## src/rtl/display_scan.sv

```systemverilog
// Two-digit multiplexed 7-segment scanner: per-frame BCD latching, anode dead-time,
// optional leading-zero blanking and whole-display blink. Outputs are registered.
module display_scan #(
    parameter int unsigned DIV       = 50000,
    parameter int unsigned GUARD     = 500,
    parameter int unsigned BLINK_DIV = 250
) (
    input  logic       clk,
    input  logic       rst,
    input  logic [3:0] uni,
    input  logic [3:0] dec,
    input  logic       blank_lz,
    input  logic       blink_en,
    output logic [6:0] seg,
    output logic [1:0] an,
    output logic       frame
);

    localparam int unsigned CW = (DIV > 1) ? $clog2(DIV) : 1;
    localparam int unsigned BW = (BLINK_DIV > 1) ? $clog2(BLINK_DIV) : 1;

    typedef enum logic {S_UNI, S_DEC} state_t;

    state_t        state;
    logic [CW-1:0] cnt;
    logic [3:0]    uni_q;
    logic [3:0]    dec_q;
    logic [BW-1:0] fcnt;
    logic          blink_off;

    logic          slot_end;
    logic          dark;
    logic [3:0]    digit;

    function automatic logic [6:0] decode(input logic [3:0] d);
        case (d)
            4'd0:    return 7'h40;
            4'd1:    return 7'h79;
            4'd2:    return 7'h24;
            4'd3:    return 7'h30;
            4'd4:    return 7'h19;
            4'd5:    return 7'h12;
            4'd6:    return 7'h02;
            4'd7:    return 7'h78;
            4'd8:    return 7'h00;
            4'd9:    return 7'h10;
            default: return 7'h3F;
        endcase
    endfunction

    assign slot_end = (cnt == CW'(DIV - 1));

    // Both anodes are dark during the slot guard, the blink OFF phase, or a blanked leading zero.
    always_comb begin
        digit = (state == S_UNI) ? uni_q : dec_q;
        dark  = (32'(cnt) < GUARD)
             || (blink_en && blink_off)
             || ((state == S_DEC) && blank_lz && (dec_q == 4'd0));
    end

    always_ff @(posedge clk or negedge rst) begin
        if (!rst) begin
            cnt       <= '0;
            state     <= S_UNI;
            uni_q     <= '0;
            dec_q     <= '0;
            fcnt      <= '0;
            blink_off <= 1'b0;
            seg       <= 7'h7F;
            an        <= 2'b11;
            frame     <= 1'b0;
        end else begin
            seg   <= dark ? 7'h7F : decode(digit);
            an    <= dark ? 2'b11 : ((state == S_UNI) ? 2'b10 : 2'b01);
            frame <= slot_end && (state == S_DEC);

            if (slot_end) begin
                cnt <= '0;
                case (state)
                    S_UNI: state <= S_DEC;
                    S_DEC: begin
                        state <= S_UNI;
                        uni_q <= uni;
                        dec_q <= dec;
                        if (fcnt == BW'(BLINK_DIV - 1)) begin
                            fcnt      <= '0;
                            blink_off <= ~blink_off;
                        end else begin
                            fcnt <= fcnt + 1'b1;
                        end
                    end
                    default: state <= S_UNI;
                endcase
            end else begin
                cnt <= cnt + 1'b1;
            end
        end
    end

endmodule

```

## config.mk

```make
export PLATFORM = asap7
export DESIGN_NAME = display_scan
export DESIGN_NICKNAME = d
export VERILOG_FILES = /design/src/rtl/display_scan.sv
export SDC_FILE = /design/constraint.sdc
export NUM_CORES = 1
export LEC_CHECK = 0
export ABC_CLOCK_PERIOD_IN_PS = 590
export BUFFER_PORTS_ARGS = -buffer_cell BUFx2_ASAP7_75t_R
export CORE_MARGIN = 0.5
export CORE_UTILIZATION = 45
export CORNER = TC
export DETAILED_ROUTE_END_ITERATION = 8
export SLEW_MARGIN = 15
export SYNTH_ARGS = -nofsm -noshare
export SYNTH_HDL_FRONTEND = slang
export SYNTH_SLANG_ARGS = --single-unit
```

## constraint.sdc

```tcl
# times in ps, capacitances in fF
create_clock -name clk -period 590 [get_ports clk]
set_input_delay 59 -clock clk [delete_from_list [all_inputs] [get_ports clk]]
set_output_delay 59 -clock clk [all_outputs]
set_load 1 [all_outputs]
```

### Word-level counts from Yosys, hierarchy flattened

Memory sizes are Yosys's and may differ from the RTL's.
Index checks and enable logic that the tools add are counted.

| operators by class | value |
|---|---|
| $add $sub $neg | 2 |
| multipliers | 0 |
| divide/modulo/power cells | 0 |
| magnitude comparators | 1 |
| equal/unequal tests | 2 |
| shift-type cells | 0 |
| mux-type cells | 7 |
| bitwise gates (word level) | 2 |
| reductions and logical operators | 9 |

Operators with widths:

| cell | count |
|---|---|
| $add A16 B1 Y16 const B | 1 |
| $eq A16 B16 Y1 const B | 1 |
| $lt A16 B9 Y1 const B | 1 |
| $mux W16 | 1 |
| $add A8 B1 Y8 const B | 1 |
| $eq A8 B8 Y1 const B | 1 |
| $mux W8 | 1 |
| $mux W7 | 1 |
| $logic_and A1 B1 Y1 | 4 |
| $logic_not A4 Y1 | 1 |
| $mux W2 | 2 |
| $mux W4 | 1 |
| $reduce_and A3 Y1 | 1 |
| $logic_or A1 B1 Y1 | 2 |
| $not A1 Y1 | 2 |
| $pmux W1 S2 | 1 |
| $reduce_and A2 Y1 | 1 |

| storage, ports and cells | value |
|---|---|
| register bits | 44 |
| latch bits | 0 |
| bits in writable memories | 0 |
| ROM bits | 112 |
| input bits | 12 |
| output and inout bits | 10 |
| word-level logic and storage cells | 33 |
| memories | 1 |

Memory list:

| name | words | bits a word | rd ports | clocked after Yosys merged registers in | write ports | line | text |
|---|---|---|---|---|---|---|---|
| (no name shown) | 16 | 7 | 1 | 0 | 0 | 36 | `case (d)` |

### Longest topological paths before layout

Gate-level depths: netlist (run 1).

| logic depth | value |
|---|---|
| word-level depth | 4 |
| gate-level depth with buffers | 6 |
| gate-level depth less buffers | 5 |

### Worst setup path before layout (run 1)

OpenSTA, ideal clock, no wires.

| timing | value |
|---|---|
| path type | reg-to-reg |
| from | reg cnt[0] |
| to | reg fcnt[4] |
| library setup time | 18.9 ps |
| data arrival time | 292.9 ps |
| data required time | 571.1 ps |
| slack | 278.2 ps |
| stages on the path, launching flop included | 7 |
| path buffers | 1 |
| clock period less this slack | 311.8 ps |
| cell sequence | DFFASRHQNx1 > OR4x1 > OR5x1 > OR4x1 > BUFx3 > OAI21x1 > OA21x2 |

| between the ends | value |
|---|---|
| longest elaborated chain between the ends | 2 |

RTL lines:

| element | line | text |
|---|---|---|
| start: declaration | 25 | `logic [CW-1:0] cnt;` |
| start signal: assignment | 95 | `cnt <= cnt + 1'b1;` |
| $eq A16 B16 Y1 | 51 | `assign slot_end = (cnt == CW'(DIV - 1));` |
| $reduce_and A2 Y1 (no source line) | - |  |
| end signal: assignment | 89 | `fcnt <= fcnt + 1'b1;` |
| end: declaration | 28 | `logic [BW-1:0] fcnt;` |

Every way passes these cells.
A chain may end at the register's enable or synchronous reset.

### Final worst setup path (run 1)

| timing | value |
|---|---|
| from | reg cnt[0] |
| to | reg dec_q[0] |

| between the ends | value |
|---|---|
| longest elaborated chain between the ends | 2 |

RTL lines:

| element | line | text |
|---|---|---|
| $eq A16 B16 Y1 | 51 |  |
| $reduce_and A2 Y1 (no source line) | - |  |
| end signal: assignment | 66 | `dec_q <= '0;` |
| end signal: assignment | 84 | `dec_q <= dec;` |
| end: declaration | 27 | `logic [3:0] dec_q;` |

Every way passes these cells.

==> metrics.cfg, run 1 <==
[logic_synthesis]
synth.area.top_cells = DFFASRHQNx1, AO21x1, OA21x2
ys_seq_area_share_pct = 52.5
synth_top_area_share_pct = 52.5
syn_area_um2 = 31.8
netlist_instances = 204
syn_area_per_cell_um2 = 0.156
async_flop_share_pct = 100
synth_top_flop_cell = DFFASRHQNx1
yosysTopAreaCell = DFFASRHQNx1
ys_ff_latch = 44
synth_cell_types = 23
synth_warnings = 1

[setup_path]
endpoint_kind = flop
path_max_fanout = 13
cp.arrival_ps = 421
crit_type = flop to flop
worstPathRequired_ps = 627
worst_setup_path_start_kind = flop

[clock_network]
cts_made_buffers = 5
clock_sinks = 44
post-cts-setup-buffer-count = 0
clk_latency_ps = 54
cts_hold_buffers = 0
cts_resized = 0
clk_pin_slew_ps = 38
clk_path_buf_depth = 2
tritoncts = done
clockRootBuffer = BUFx2
cts.htree.levels = 2

[detailed_routing]
finalWirelength_um = 451
drt_iter0_drc = 41
dr.pass1.iters = 3
wl_per_cell_um = 1.37
vias_per_cell = 5.91
drc = 0
dr_total_vias = 1946
ant_nets = 0

[timing]
final-hold-violation-count = 0
finClkSkew_ps = 5.21
worst_slew_pin_slew_ps = 211
setup_tns_ps = 0
slew_headroom_pct = 34.0
setup_violations = 0
rsz0062_at_grt = false
period_needed_ps = 384
timing.final.crit_share_pct = 65.1
max_clock_freq_mhz = 2610
slew_viol_final = 0
hold_slack_ps = 19.5

[finish]
antennaDiodeCount = 0
nets = 282
final_cell_mix = DFFASRHQNx1, TIEHIx1, BUFx2
seqCellArea_um2 = 16.7
multi_input_area_um2 = 13.6
fillers = 390
syn2layout_area_growth_pct = 16.7
drive_gt1_share_pct = 29.7

[placed_design]
dp_hpwl_um = 323
finalWeightedCongestion = 0.511
numPortBuffers = 21

[global_route]
grt_pass1_vias = 1804
grt_max_degree = 45
grtUsageTotal_pct = 6.87
grt_pass1_wl_um = 772
grt.overflow.total = 0

[floorplanning]
row_count = 30
ioPinCount = 22
die_x_um = 9.40
initial_core_util_pct = 47.1
die_h_um = 9.40
coreArea_um2 = 67.4
dieArea_um2 = 88.4

[pwr]
pwr_density_cell_nw_per_um2 = 2580
peakVddDrop_v = 0.000778
p_leak_nw = 28.5

[run]
maxCapViolCount = 0

[outcome]
run_status = finished, final reports clean

[min_path]
hold_path_class = input port to flop

==> where the power goes <==
part	internal (mW)	switching [mW]	leakage, nW
registers	0.0546	0	6.99
clock network	0.00947	0.0265	0.418
logic	0.00104	0.00402	21.1
total	0.0651	0.0305	28.5
==> flip-flops by register name, indices dropped and copies added, names as in the netlist <==
name	cells
blink_off	1
frame	1
uni_q	4
dec_q	4
state	1
seg	7
fcnt	8
an	2
cnt	16
==> critical path, stage by stage, from the launching register on <==
cell	delay (ps)
DFFASRHQNx1	83
OR4x1	60
OR5x1	51
OR4x1	65
BUFx6f	38
BUFx6f	28
NAND2x1	13
OA21x2	24
==> through the flow <==
stage,util (%),total power [mW],instances,setup WS (ps),cell area (um2)
after detailed placement,53.9,0.0618,321,180,36.3
after floorplan,-,0.0587,247,278,33.6
final,55.0,0.0956,329,206,37.0
after global placement,53.9,0.0618,321,185,36.3
after CTS,54.6,0.0967,327,176,36.8
after global routing,55.0,0.0989,329,200,37.0
==> routing by layer <==
metal | share of wire, % | vias up | routed length [um] | global-route usage, %
M1 | - | 773 | - | -
M6 | 0 | 0 | 0 | 0
M2 | 39 | 1087 | 178 | 15.9
M5 | 2.2 | 0 | 10 | 2.09
M4 | 7.1 | 19 | 32 | 2.33
M3 | 51 | 67 | 230 | 13.5
M7 | 0 | - | 0 | 0
==> area by class of cell <==
cell class	count	area share, %
Clock buffer	5	0.984
Clock inverter	1	0.197
Inverter	20	2.36
Multi-Input combinational cell	132	36.6
Sequential cell	44	45.0
Tap cell	60	4.72
Tie cell	44	5.19
Timing Repair Buffer	23	4.92
==> worst paths after layout <==
kind                                   endpoint  slack [ps]  cells after the start              from
min in group asynchronous   fcnt[6]$_DFFE_PN0P_          35                      1               rst
hold / removal             uni_q[1]$_DFFE_PN0P_          19                      2            uni[1]
max in group asynchronous       an[1]$_DFF_PN1_         458                      1               rst
setup / recovery           dec_q[0]$_DFFE_PN0P_         206                      7  cnt[0]$_DFF_PN0_
setup reg to reg           dec_q[0]$_DFFE_PN0P_         206                      7  cnt[0]$_DFF_PN0_
hold reg to reg                cnt[0]$_DFF_PN0_          61                      0  cnt[0]$_DFF_PN0_
==> cell usage after synthesis, types with 6 or more instances <==
| cell | number |
|---|---|
| OR3x1 | 9 |
| OR5x1 | 7 |
| INVx1 | 20 |
| AND3x1 | 6 |
| AO21x1 | 17 |
| DFFASRHQNx1 | 44 |
| AND2x2 | 14 |
| OAI21x1 | 10 |
| NAND2x1 | 14 |
| XNOR2x2 | 6 |
| OR4x1 | 7 |
| OR2x2 | 9 |
| XOR2x2 | 7 |
| OA21x2 | 14 |
==> cell families (layout without fill, tap and decap cells) <==
group | after synthesis | in the layout | share of synthesized area (%)
xor gates and xnor gates | 13 | 13 | 6.57
DFF | 44 | 44 | 52.5
buffers and inverters | 27 | 49 | 4.64
and+or+nand+nor | 75 | 75 | 22.0
AOI/OAI and AO/OA | 44 | 44 | 14.1
other | 1 | 44 | 0.138
No activity file was read; power rests on OpenSTA's default activity.
==> run 2, diff against run 1 <==
ABC_AREA = 1   (was unset)
ABC_CLOCK_PERIOD_IN_PS = 326   (was 590)
PLACE_DENSITY = 0.67   (was unset)
clock period = 326 ps   (was 590 ps; I/O delays follow)
==> metrics.cfg, run 2 <==
[detailed_routing]
ant_nets = 0
finalWirelength_um = 500
route.m3.wl_um = 265
routed-wl-m4_um = 25
dr_total_vias = 2169
drc = 0
wl_per_cell_um = 1.23
wl_m2_um = 198
vias_per_cell = 5.36
drt_iter0_drc = 50
dr.pass1.iters = 2

[outcome]
run_status = finished, final reports clean

[clock_network]
cts_made_buffers = 5
clk_pin_slew_ps = 38
cts.htree.levels = 2
clk_latency_ps = 54
clockRootBuffer = BUFx2
tritoncts = done
clock_sinks = 44
clk_path_buf_depth = 2

[finish]
final_cell_mix = DFFASRHQNx1, TIEHIx1, INVx1
top_regs = cnt x16, fcnt x8, seg x7
fin_cells = 405
multi_input_area_um2 = 18.3
seqCellArea_um2 = 16.7
drive_gt1_share_pct = 31.3
antennaDiodeCount = 0
fillers = 442
syn2layout_area_growth_pct = 16.6
largest_register = cnt
largest_reg_flops = 16
nets = 350

[timing]
slew_viol_final = 0
max_clock_freq_mhz = 3510
setup_violations = 0
hold_slack_ps = 8.38
finClkSkew_ps = 5.07
rsz0062_at_grt = false
period_needed_ps = 285
setup_tns_ps = 0
final-hold-violation-count = 0
worst_slew_pin_slew_ps = 105
slew_headroom_pct = 67.1
timing.final.crit_share_pct = 87.4

[logic_synthesis]
netlist_top_cells_count = DFFASRHQNx1, INVx1, NAND2x1
yosysMostFrequentCell = DFFASRHQNx1
netlist_instances = 255
syn_area_um2 = 38.1
synth_warnings = 1
synth_top_flop_cell = DFFASRHQNx1
synth_top_area_share_pct = 43.8
ys_ff_latch = 44
ys_seq_area_share_pct = 43.8
synth.area.top_cells = DFFASRHQNx1, NAND2x1, OAI21x1
syn_area_per_cell_um2 = 0.149
yosysTopAreaCell = DFFASRHQNx1
async_flop_share_pct = 100
synth_cell_types = 27

[floorplanning]
initial_core_util_pct = 46.9
coreArea_um2 = 81.3
die_x_um = 10.2
row_count = 33
dieArea_um2 = 104
die_h_um = 10.2
ioPinCount = 22

[min_path]
hold_path_class = input port to flop

[global_route]
grt.overflow.total = 0
grtUsageTotal_pct = 6.73
grt_pass1_vias = 2134
grt_max_degree = 36
grt_pass1_wl_um = 885

[pwr]
p_leak_nw = 34.9
peakVddDrop_v = 0.00151
pwr_density_cell_nw_per_um2 = 4500

[placed_design]
dp.cells = 387
finalWeightedCongestion = 0.542
dp_hpwl_um = 402
numPortBuffers = 21

[setup_path]
worstPathRequired_ps = 361
crit_type = flop to flop
path_max_fanout = 11
worst_setup_path_start_kind = flop
endpoint_kind = flop
cp.arrival_ps = 320

[run]
maxCapViolCount = 0

==> run 2: changes by cell type after synthesis, sizes merged, moves of 7 or more <==
cell	previous run	this run
NOR2	5	28
NAND2	14	43
OR2	9	1
OAI21	10	22
INV	20	46
AO21	17	5
OR5	7	0
OR4	7	0
OR3	9	1
==> run 2: final cells by class <==
| type | instances | area share (%) |
|---|---|---|
| sequential | 44 | 37.5 |
| tap | 66 | 4.33 |
| tie | 44 | 4.33 |
| timing repair buffer | 37 | 6.26 |
| multi-input combinational | 160 | 41.2 |
| inverter | 46 | 4.82 |
| clock buffer | 8 | 1.54 |
==> run 2: cell families after synthesis <==
| logic type | Yosys count | synth area share [%] |
|---|---|---|
| other cells | 1 | 0.115 |
| compound gates | 45 | 13.2 |
| buf+inv | 50 | 8.07 |
| flops | 44 | 43.8 |
| xor+xnor | 12 | 5.05 |
| simple gates | 103 | 29.8 |
==> run 2: what timing repair did <==
item,4_1_cts,5_1_grt
hold endpoints to repair,17,0
setup buffers,0,0
hold buffers,10,0
gates resized for setup,0,0
==> run 2: metal layers <==
metal  GRT usage (%)  share of wire [%]
M5              1.66                2.0
M4              1.65                5.0
M6                 0                  0
M3              14.0                 53
M2              15.5                 40
M7                 0                  0
==> run 2: critical path, stage by stage (launching register included) <==
cell	delay [ps]
DFFASRHQNx1	82
NOR2x2	24
NAND2x2	18
NOR2x2	20
INVx4	13
NOR3x2	36
BUFx3	46
NAND2x2	13
OAI21x1	9
==> run 2: final timing paths <==
path	start	end	slack [ps]	cells after the start
max in group asynchronous	rst	fcnt[6]$_DFFE_PN0P_	275	3
min in group asynchronous	rst	seg[0]$_DFF_PN1_	14	3
worst min-delay path	uni[0]	uni_q[0]$_DFFE_PN0P_	8	4
worst max register to register	cnt[0]$_DFF_PN0_	dec_q[3]$_DFFE_PN0P_	41	8
worst min register to register	uni_q[1]$_DFFE_PN0P_	uni_q[1]$_DFFE_PN0P_	54	1
worst max-delay path	cnt[0]$_DFF_PN0_	dec_q[3]$_DFFE_PN0P_	41	8
==> run 2: stage by stage <==
step	util [%]	setup WS, ps	power (mW)	area (um2)
finish	54.7	41.1	0.200	44.5
CTS	54.7	40.7	0.202	44.5
global route	54.7	29.1	0.208	44.5
global placement	52.9	48.3	0.122	43.0
floorplan	-	81.3	0.115	40.0
detailed placement	52.9	43.5	0.122	43.0
==> run 2: power by group <==
part	internal [mW]	leakage, nW	switching [mW]	total (mW)
Combinational	0.00353	26.6	0.00854	0.0121
Clock	0.0319	0.716	0.0483	0.0802
Sequential	0.108	7.54	0	0.108
==> run 3, diff against run 2 <==
ABC_AREA = unset   (was 1)
==> metrics.cfg, run 3 (same netlist as run 1, synthesis figures left out) <==
[global_route]
grt.overflow.total = 0
grt_pass1_vias = 1883
grt_pass1_wl_um = 815
grtUsageTotal_pct = 7.28
grt_max_degree = 32

[detailed_routing]
dr_total_vias = 2085
routed-wl-m4_um = 25
ant_nets = 0
dr.pass1.iters = 2
finalWirelength_um = 491
drt_iter0_drc = 39
route.m3.wl_um = 255
drc = 0
vias_per_cell = 5.97
wl_per_cell_um = 1.41
wl_m2_um = 198

[setup_path]
max_stage_delay_ps = 68
path_max_fanout = 30
worstSetupStartpoint = cnt[1]$_DFF_PN0_
r2r_cells = 6
slowest_stage = DFFASRHQNx1
worst_setup_path_start_kind = flop
r2r-start = cnt[1]$_DFF_PN0_
r2r-end = fcnt[2]$_DFFE_PN0P_
endpoint_kind = flop
crit_top_cell = OR4x1
crit_chain = OR4x1, OR5x1, OR4x1, BUFx10, NOR3x2, XNOR2x2
worstPathRequired_ps = 365
cp-endpoint = fcnt[2]$_DFFE_PN0P_
rrSetupSlack_ps = 6
crit_type = flop to flop
cp.arrival_ps = 360

[floorplanning]
initial_core_util_pct = 47.1
die_x_um = 9.40
coreArea_um2 = 67.4
row_count = 30
dieArea_um2 = 88.4
ioPinCount = 22
die_h_um = 9.40

[finish]
fillers = 387
nets = 301
syn2layout_area_growth_pct = 22.5
top_regs = cnt x16, fcnt x8, seg x7
largest_register = cnt
multi_input_area_um2 = 13.7
post-route-util_pct = 57.8
finalInstanceArea_um2 = 38.9
drive_gt1_share_pct = 34.9
antennaDiodeCount = 0
final_cell_mix = DFFASRHQNx1, TIEHIx1, BUFx2
largest_reg_flops = 16
fin_cells = 349
seqCellArea_um2 = 16.7

[timing]
final-hold-violation-count = 0
finClkSkew_ps = 5.82
setup_violations = 0
slew_viol_final = 0
slew_headroom_pct = 52.1
max_clock_freq_mhz = 3120
setup_tns_ps = 0
period_needed_ps = 320
worst_slew_pin_slew_ps = 153
rsz0062_at_grt = false
timing.final.crit_share_pct = 98.2

[placed_design]
finalWeightedCongestion = 0.546
postPlaceCellArea_um2 = 37.3
dp.cells = 331
dp_hpwl_um = 351
numPortBuffers = 21

[clock_network]
clock_sinks = 44
clockRootBuffer = BUFx2
clk_path_buf_depth = 2
tritoncts = done
cts_made_buffers = 5
cts.htree.levels = 2
clk_pin_slew_ps = 39
clk_latency_ps = 55

[pwr]
peakVddDrop_v = 0.00147
pwr_density_cell_nw_per_um2 = 4880
p_leak_nw = 31.4
p_total_mw = 0.190

[outcome]
run_status = finished, final reports clean

[min_path]
hold_path_class = input port to flop
hp-start = uni[2]

[run]
maxCapViolCount = 0

run 3: cell types whose count changed in the layout (fill, tap and decap cells not counted), sizes merged, moves of 8 or more:
cell	before	now
OAI21	22	10
INV	46	20
AO21	5	17
NOR2	28	5
OR2	1	9
OR3	1	9
NAND2	43	14
run 3: area by class of cell:
type / count / share of cell area, %
Tie cell: 44 / 4.95
Timing Repair Buffer: 42 / 8.62
Clock buffer: 7 / 1.65
Tap cell: 60 / 4.50
Multi-Input combinational cell: 132 / 35.2
Inverter: 20 / 2.25
Sequential cell: 44 / 42.9
run 3: power by group:
| group | internal [mW] | leakage, nW | switching, mW |
|---|---|---|---|
| Clock | 0.0315 | 0.716 | 0.0485 |
| Sequential | 0.0987 | 6.99 | 0 |
| Combinational | 0.00349 | 23.7 | 0.00782 |
| Total | 0.134 | 31.4 | 0.0563 |
run 3: worst min-delay path by stage:
stage	endpoint	slack [ps]	cells after the start
2_1_floorplan	an[0]$_DFF_PN1_	6	0
3_3_place_gp	uni_q[2]$_DFFE_PN0P_	60	2
3_5_place_dp	uni_q[3]$_DFFE_PN0P_	60	2
4_1_cts	uni_q[3]$_DFFE_PN0P_	8	3
5_1_grt	uni_q[2]$_DFFE_PN0P_	4	3
6_report	uni_q[2]$_DFFE_PN0P_	9	3
run 3: layer usage:
layer	track usage, %	up-vias	share of wire (%)
M1	-	811	-
M5	2.67	0	2.4
M4	1.87	17	5.1
M2	16.8	1186	40
M7	0	-	0
M3	14.4	71	52
M6	0	0	0
run 3: worst max-delay path, delay by kind of cell (launching register included):
kind | cells | cell delay, ps
flip-flops | 1 | 68
XOR/XNOR | 1 | 26
buffers and inverters | 1 | 31
AND/OR/NAND/NOR | 4 | 166
run 3: stage by stage:
step / hold slack, ps / setup slack (ps)
after CTS: 7.85 / 7.86
after global placement: 59.7 / 17.3
after detailed placement: 59.9 / 12.7
after floorplan: 5.93 / 14.2
final: 8.71 / 5.92
after global routing: 4.08 / 2.50
run 3: timing repair:
| item | in CTS | in global routing |
|---|---|---|
| hold buffers | 9 | 0 |
| hold endpoints to repair | 16 | 0 |
| setup buffers | 0 | 2 |
| gates resized for setup | 0 | 2 |
| endpoints found under the setup margin | 0 | 12 |
